## config.mk

```make
export PLATFORM = asap7
export DESIGN_NAME = proj_dot_accum_flat
export DESIGN_NICKNAME = d
export VERILOG_FILES = /design/src/rtl/proj_pkg.sv /design/src/rtl/proj_dot_accum_if.sv /design/src/rtl/proj_dot_accum_chk.sv /design/src/rtl/proj_dot_accum_requant_sat.sv /design/src/rtl/proj_dot_accum.sv /design/src/flat_wrapper.sv
export SDC_FILE = /design/constraint.sdc
export NUM_CORES = 1
export LEC_CHECK = 0
export ABC_AREA = 1
export BUFFER_PORTS_ARGS = -buffer_cell BUFx4_ASAP7_75t_R
export CAP_MARGIN = 15
export CORE_UTILIZATION = 55
export CORNER = BC
export DETAILED_ROUTE_END_ITERATION = 12
export GPL_TIMING_DRIVEN = 0
export PLACE_DENSITY = 0.71
export REMOVE_ABC_BUFFERS = 1
export SLEW_MARGIN = 20
export SYNTH_ARGS = -nofsm -noshare
export SYNTH_HDL_FRONTEND = slang
export SYNTH_HIERARCHICAL = 1
export SYNTH_MINIMUM_KEEP_SIZE = 0
export SYNTH_SLANG_ARGS = --single-unit
```

## constraint.sdc

```tcl
# times in ps, capacitances in fF
create_clock -name clk -period 2080 [get_ports clk]
set_clock_uncertainty 15 [all_clocks]
set_input_delay 0 -clock clk [delete_from_list [all_inputs] [get_ports clk]]
set_output_delay 0 -clock clk [all_outputs]
set_load 0.5 [all_outputs]
```

## src/rtl/proj_pkg.sv

```systemverilog
// Shared types and helpers for the SSM projection dot-product accumulator.
// Holds the accumulator state enum and the sizing, rounding and saturation helpers.
package proj_pkg;

    typedef enum logic [0:0] {
        IDLE = 1'b0,
        ACC  = 1'b1
    } state_e;

    typedef struct packed {
        logic signed [63:0] value;
        logic               sat;
    } sat_res_t;

    function automatic int acc_width(input int data_width, input int max_len);
        return 2 * data_width + $clog2(max_len);
    endfunction

    // Half an output LSB, added before the arithmetic shift so that ties round up.
    function automatic logic [63:0] round_half(input int frac_bits);
        logic [63:0] half_v;
        if (frac_bits > 0) begin
            half_v = 64'd1 << (frac_bits - 1);
        end else begin
            half_v = 64'd0;
        end
        return half_v;
    endfunction

    function automatic sat_res_t sat_signed(input logic signed [63:0] val, input int width);
        sat_res_t           res_v;
        logic signed [63:0] max_v;
        logic signed [63:0] min_v;
        max_v = (64'sd1 <<< (width - 1)) - 64'sd1;
        min_v = -max_v - 64'sd1;
        if (val > max_v) begin
            res_v.value = max_v;
            res_v.sat   = 1'b1;
        end else if (val < min_v) begin
            res_v.value = min_v;
            res_v.sat   = 1'b1;
        end else begin
            res_v.value = val;
            res_v.sat   = 1'b0;
        end
        return res_v;
    endfunction

endpackage

```

## src/rtl/proj_dot_accum_if.sv

```systemverilog
// Beat-stream input and valid/ready result channel of the projection accumulator.
interface proj_dot_accum_if #(
    parameter int DATA_WIDTH = 16,
    parameter int LEN_W      = 9
);
    logic                         in_valid;
    logic                         in_ready;
    logic signed [DATA_WIDTH-1:0] a_in;
    logic signed [DATA_WIDTH-1:0] b_in;
    logic                         in_last;
    logic                         abort;
    logic                         out_valid;
    logic                         out_ready;
    logic signed [DATA_WIDTH-1:0] result_out;
    logic [LEN_W-1:0]             out_len;
    logic                         out_sat;
    logic                         out_len_err;

    modport master (
        output in_valid, a_in, b_in, in_last, abort, out_ready,
        input  in_ready, out_valid, result_out, out_len, out_sat, out_len_err
    );

    modport slave (
        input  in_valid, a_in, b_in, in_last, abort, out_ready,
        output in_ready, out_valid, result_out, out_len, out_sat, out_len_err
    );
endinterface

```

## src/rtl/proj_dot_accum_chk.sv

```systemverilog
// Checker for the projection accumulator: accumulator sizing and overflow.
module proj_dot_accum_chk
    import proj_pkg::*;
#(
    parameter int DATA_WIDTH = 16,
    parameter int ACC_WIDTH  = 40,
    parameter int MAX_LEN    = 256
) (
    input logic                        clk,
    input logic                        rst,
    input logic                        beat_i,
    input logic signed [ACC_WIDTH-1:0] acc_i,
    input logic signed [ACC_WIDTH-1:0] prod_i
);
    logic signed [ACC_WIDTH:0] wide_sum_s;

    // Exact sum with one extra bit, compared against its ACC_WIDTH truncation.
    always_comb begin
        wide_sum_s = (ACC_WIDTH + 1)'(acc_i) + (ACC_WIDTH + 1)'(prod_i);
    end

    // Accumulator must be wide enough for MAX_LEN full-scale products.
    always @(posedge clk) begin
        assert (ACC_WIDTH >= acc_width(DATA_WIDTH, MAX_LEN))
            else $error("proj_dot_accum: ACC_WIDTH too small for DATA_WIDTH/MAX_LEN");
    end

    // An accepted beat must never wrap the accumulator.
    always @(posedge clk) begin
        if (!rst && beat_i) begin
            assert (wide_sum_s == (ACC_WIDTH + 1)'(ACC_WIDTH'(wide_sum_s)))
                else $error("proj_dot_accum: accumulator overflow");
        end
    end
endmodule

```

## src/rtl/proj_dot_accum_requant_sat.sv

```systemverilog
// Requantizer: round half up, arithmetic shift by FRAC_BITS, then clamp to DATA_WIDTH.
module requant_sat
    import proj_pkg::*;
#(
    parameter int DATA_WIDTH = 16,
    parameter int ACC_WIDTH  = 40,
    parameter int FRAC_BITS  = 8
) (
    input  logic signed [ACC_WIDTH-1:0]  sum_i,
    output logic signed [DATA_WIDTH-1:0] res_o,
    output logic                         sat_o
);
    // One guard bit keeps the rounding add from wrapping at the positive extreme.
    localparam logic signed [ACC_WIDTH:0] ROUND_C = (ACC_WIDTH + 1)'(round_half(FRAC_BITS));

    logic signed [ACC_WIDTH:0] biased_s;
    logic signed [ACC_WIDTH:0] shifted_s;
    sat_res_t                  sr_s;

    // Round, shift and saturate in one combinational pass.
    always_comb begin
        biased_s  = (ACC_WIDTH + 1)'(sum_i) + ROUND_C;
        shifted_s = biased_s >>> FRAC_BITS;
        sr_s      = sat_signed(64'(shifted_s), DATA_WIDTH);
        res_o     = DATA_WIDTH'(sr_s.value);
        sat_o     = sr_s.sat;
    end
endmodule

```

## src/rtl/proj_dot_accum.sv

```systemverilog
// Streaming dot-product accumulator for the X_PROJ / delta_t_PROJ phases:
// multiply-accumulate per beat, requantize on the closing beat, hold in a valid/ready register.
module proj_dot_accum
    import proj_pkg::*;
#(
    parameter int DATA_WIDTH = 16,
    parameter int ACC_WIDTH  = 40,
    parameter int FRAC_BITS  = 8,
    parameter int MAX_LEN    = 256
) (
    input logic            clk,
    input logic            rst,
    proj_dot_accum_if.slave bus
);
    localparam int               LEN_W     = $clog2(MAX_LEN + 1);
    localparam logic [LEN_W-1:0] MAX_LEN_C = LEN_W'(MAX_LEN);

    state_e                       state_q, state_d;
    logic signed [ACC_WIDTH-1:0]  acc_q, acc_d;
    logic [LEN_W-1:0]             cnt_q, cnt_d;
    logic                         out_valid_q, out_valid_d;
    logic signed [DATA_WIDTH-1:0] result_q, result_d;
    logic [LEN_W-1:0]             out_len_q, out_len_d;
    logic                         out_sat_q, out_sat_d;
    logic                         out_len_err_q, out_len_err_d;

    logic                           in_ready_s;
    logic                           beat_s;
    logic                           last_beat_s;
    logic                           closing_s;
    logic [LEN_W-1:0]               cnt_inc_s;
    logic signed [2*DATA_WIDTH-1:0] prod_full_s;
    logic signed [ACC_WIDTH-1:0]    prod_s;
    logic signed [ACC_WIDTH-1:0]    base_s;
    logic signed [ACC_WIDTH-1:0]    sum_s;
    logic signed [DATA_WIDTH-1:0]   rq_res_s;
    logic                           rq_sat_s;

    // Handshake, full-width product and running sum for the current beat.
    always_comb begin
        in_ready_s  = !(out_valid_q && !bus.out_ready);
        beat_s      = bus.in_valid && in_ready_s;
        prod_full_s = (2 * DATA_WIDTH)'(bus.a_in) * (2 * DATA_WIDTH)'(bus.b_in);
        prod_s      = ACC_WIDTH'(prod_full_s);
        case (state_q)
            IDLE:    base_s = '0;
            ACC:     base_s = acc_q;
            default: base_s = '0;
        endcase
        sum_s       = base_s + prod_s;
        cnt_inc_s   = cnt_q + LEN_W'(1);
        last_beat_s = bus.in_last || (cnt_inc_s == MAX_LEN_C);
        closing_s   = beat_s && !bus.abort && last_beat_s;
    end

    requant_sat #(
        .DATA_WIDTH (DATA_WIDTH),
        .ACC_WIDTH  (ACC_WIDTH),
        .FRAC_BITS  (FRAC_BITS)
    ) u_requant (
        .sum_i (sum_s),
        .res_o (rq_res_s),
        .sat_o (rq_sat_s)
    );

    // Accumulator, beat counter and state; abort wins over a simultaneous beat.
    always_comb begin
        state_d = state_q;
        acc_d   = acc_q;
        cnt_d   = cnt_q;
        if (bus.abort) begin
            state_d = IDLE;
            acc_d   = '0;
            cnt_d   = '0;
        end else if (beat_s) begin
            if (last_beat_s) begin
                state_d = IDLE;
                acc_d   = '0;
                cnt_d   = '0;
            end else begin
                state_d = ACC;
                acc_d   = sum_s;
                cnt_d   = cnt_inc_s;
            end
        end else begin
            state_d = state_q;
            acc_d   = acc_q;
            cnt_d   = cnt_q;
        end
    end

    // Result register: a closing beat reloads it even while the old result drains.
    always_comb begin
        out_valid_d   = out_valid_q;
        result_d      = result_q;
        out_len_d     = out_len_q;
        out_sat_d     = out_sat_q;
        out_len_err_d = out_len_err_q;
        if (closing_s) begin
            out_valid_d   = 1'b1;
            result_d      = rq_res_s;
            out_len_d     = cnt_inc_s;
            out_sat_d     = rq_sat_s;
            out_len_err_d = !bus.in_last;
        end else if (out_valid_q && bus.out_ready) begin
            out_valid_d = 1'b0;
        end else begin
            out_valid_d = out_valid_q;
        end
    end

    // State and output registers with synchronous reset.
    always_ff @(posedge clk) begin
        if (rst) begin
            state_q       <= IDLE;
            acc_q         <= '0;
            cnt_q         <= '0;
            out_valid_q   <= 1'b0;
            result_q      <= '0;
            out_len_q     <= '0;
            out_sat_q     <= 1'b0;
            out_len_err_q <= 1'b0;
        end else begin
            state_q       <= state_d;
            acc_q         <= acc_d;
            cnt_q         <= cnt_d;
            out_valid_q   <= out_valid_d;
            result_q      <= result_d;
            out_len_q     <= out_len_d;
            out_sat_q     <= out_sat_d;
            out_len_err_q <= out_len_err_d;
        end
    end

    assign bus.in_ready    = in_ready_s;
    assign bus.out_valid   = out_valid_q;
    assign bus.result_out  = result_q;
    assign bus.out_len     = out_len_q;
    assign bus.out_sat     = out_sat_q;
    assign bus.out_len_err = out_len_err_q;

    proj_dot_accum_chk #(
        .DATA_WIDTH (DATA_WIDTH),
        .ACC_WIDTH  (ACC_WIDTH),
        .MAX_LEN    (MAX_LEN)
    ) u_chk (
        .clk    (clk),
        .rst    (rst),
        .beat_i (beat_s && !bus.abort),
        .acc_i  (base_s),
        .prod_i (prod_s)
    );
endmodule
```

## src/flat_wrapper.sv

```systemverilog
// flat-port wrapper written by rule: the top's interface ports become plain ports
module proj_dot_accum_flat import proj_pkg::*;
#(
    parameter int DATA_WIDTH = 16,
    parameter int ACC_WIDTH  = 40,
    parameter int FRAC_BITS  = 8,
    parameter int MAX_LEN    = 256
)
  (clk, rst, bus_in_valid, bus_a_in, bus_b_in, bus_in_last, bus_abort, bus_out_ready, bus_in_ready, bus_out_valid, bus_result_out, bus_out_len, bus_out_sat, bus_out_len_err);
  proj_dot_accum_if #(.DATA_WIDTH(DATA_WIDTH)) bus_i ();
  input logic clk;
  input logic rst;
  input wire logic [$bits(bus_i.in_valid)-1:0] bus_in_valid;
  input wire logic [$bits(bus_i.a_in)-1:0] bus_a_in;
  input wire logic [$bits(bus_i.b_in)-1:0] bus_b_in;
  input wire logic [$bits(bus_i.in_last)-1:0] bus_in_last;
  input wire logic [$bits(bus_i.abort)-1:0] bus_abort;
  input wire logic [$bits(bus_i.out_ready)-1:0] bus_out_ready;
  output wire logic [$bits(bus_i.in_ready)-1:0] bus_in_ready;
  output wire logic [$bits(bus_i.out_valid)-1:0] bus_out_valid;
  output wire logic [$bits(bus_i.result_out)-1:0] bus_result_out;
  output wire logic [$bits(bus_i.out_len)-1:0] bus_out_len;
  output wire logic [$bits(bus_i.out_sat)-1:0] bus_out_sat;
  output wire logic [$bits(bus_i.out_len_err)-1:0] bus_out_len_err;
  assign bus_i.in_valid = bus_in_valid;
  assign bus_i.a_in = bus_a_in;
  assign bus_i.b_in = bus_b_in;
  assign bus_i.in_last = bus_in_last;
  assign bus_i.abort = bus_abort;
  assign bus_i.out_ready = bus_out_ready;
  assign bus_in_ready = bus_i.in_ready;
  assign bus_out_valid = bus_i.out_valid;
  assign bus_result_out = bus_i.result_out;
  assign bus_out_len = bus_i.out_len;
  assign bus_out_sat = bus_i.out_sat;
  assign bus_out_len_err = bus_i.out_len_err;
  proj_dot_accum #(.DATA_WIDTH(DATA_WIDTH), .ACC_WIDTH(ACC_WIDTH), .FRAC_BITS(FRAC_BITS), .MAX_LEN(MAX_LEN)) u_core (.clk(clk), .rst(rst), .bus(bus_i));
endmodule
```

==> out/qor.yml <==
setup_path:
  cp-start-kind: "primary input"
  setup.worst_path.end_class: "flip-flop"
  slowest_stage: "FAx1"
  setup.worst_path.class: "in2reg"
  max_stage_delay_ps: 101
  critPathRequiredTime_ps: 2104
  crit_path_frequent_cell: "FAx1"
  cp_max_fo: 17
  cp.arrival_ps: 862
sta:
  period_share_pct: 40.3
  fin_tns_setup_ps: 0
  hold_violations: 0
  setup_viol: 0
  fmax_ghz: 1.19
  final-max-slew-violation-count: 0
  period_minus_slack_ps: 838
  rsz0062_at_grt: "no"
  tightestPinTransition_ps: 214
  slew_headroom_pct: 33.0
job:
  drv_cap: 0
die:
  die-area_um2: 564
  core-area_um2: 469
  ioPinCount: 67
  die_y_um: 23.7
  die_x_um: 23.7
  start_util_pct: 55.5
  rows: 80
routing:
  vias: 16897
  ant_nets: 0
  drc: 0
  first_pass_iters: 4
  wl_per_cell_um: 1.78
  drt_first_iter_violations: 338
  vias_per_cell: 6.51
  wl_mm: 4.61
synth:
  syn_area_per_cell_um2: 0.107
  yosys_warnings: 34
  syn_inst: 2435
  syn-cell-area_um2: 260
placement:
  gp_congestion: 0.585
  io_buffers: 66
  place_hpwl_mm: 4.06
cells_and_area:
  num-nets-final: 2769
  mostFrequentLayoutCell: "INVx1"
  syn2layout_area_growth_pct: 3.30
  mostFrequentLayoutCells: "INVx1 (634), AND2x2 (361), FAx1 (301)"
  fillers: 2622
  num_antenna_cells: 0
  layout-drive-gt1-share_pct: 31.6
clock_network:
  cts_buffers: 9
  clockRootBuffer: "BUFx8"
  htreeDepth: 3
  worstSkewPairLatency_ps: 43
  numClockSinks: 78
  cts_tree: "built"
  max-clock-path-buffers: 2
  cts_setup_buffers: 0
  path_clk_slew_ps: 14
global_routing:
  grt.busiest_layer: "M2"
  grtUsagem2_pct: 26.3
  grt_max_degree: 48
  grt_first_pass_wirelength_mm: 7.96
  grt_use_m4_pct: 1.02
  grt_overflow: 0
  grt_pass1_vias: 16908
  grt_util_m3_pct: 22.1
  grt_use_total_pct: 10.5
hold_path:
  hp-class: "in2reg"
outcome:
  status: "completed"
## through the flow
| stage | utilization, % | std cells | setup slack [ps] | hold slack (ps) | cell area, µm² |
|---|---|---|---|---|---|
| after global placement | 56.2 | 2564 | 1043 | 15.4 | 264 |
| after floorplan | - | 2338 | 1168 | -5.31 | 252 |
| final | 57.3 | 2595 | 1242 | 4.08 | 269 |
| after CTS | 57.2 | 2594 | 1249 | 3.40 | 268 |
| after global routing | 57.3 | 2595 | 1214 | 3.56 | 269 |
| after detailed placement | 56.5 | 2570 | 1198 | 15.4 | 265 |
## critical path, delay by kind of cell
family | cells | cell delay [ps]
simple gates | 10 | 137
xor+xnor | 4 | 128
compound gates | 8 | 247
fa+ha+maj | 4 | 240
buf+inv | 5 | 80
## sequential cells by signal, indices dropped and copies added (netlist names)
register,cells
u_core/acc_q,40
u_core/bus.result_out,16
u_core/bus.out_len,9
u_core/cnt_q,9
u_core/bus.out_len_err,1
u_core/bus.out_sat,1
u_core/bus.out_valid,1
u_core/state_q,1
## layout make-up
class | instances | area [µm²] | share of cell area (%)
Multi-Input combinational cell | 1623 | 202 | 75.1
Inverter | 637 | 27.9 | 10.4
Sequential cell | 78 | 22.8 | 8.47
Timing Repair Buffer | 81 | 8.57 | 3.19
Tap cell | 160 | 4.67 | 1.74
Clock buffer | 13 | 2.68 | 0.999
Clock inverter | 3 | 0.335 | 0.125
## metal layers
metal / vias to the layer above / wire (µm)
M3: 727 / 2380
M1: 6402 / -
M5: 0 / 61
M2: 9717 / 1860
M7: - / 0
M6: 0 / 0
M4: 51 / 313
## final timing paths
kind	start	end	slack, ps	cells after the start
worst max register to register	u_core/state_q$_SDFFE_PP0P_	u_core/bus.result_out[2]$_SDFFE_PP0P_	1245	35
worst max-delay path	bus_b_in[2]	u_core/bus.result_out[2]$_SDFFE_PP0P_	1242	31
worst min register to register	u_core/acc_q[34]$_SDFFE_PP0P_	u_core/acc_q[34]$_SDFFE_PP0P_	31	2
worst min-delay path	bus_out_ready	u_core/bus.out_valid$_SDFFE_PP0P_	4	6
## repair_timing
item,in CTS,in global routing
hold buffers,8,0
endpoints found under the hold margin,17,0
resized for setup,0,0
Power is not shown: default switching activity piles up to over one toggle a cycle in this logic, so the estimate is an artifact.
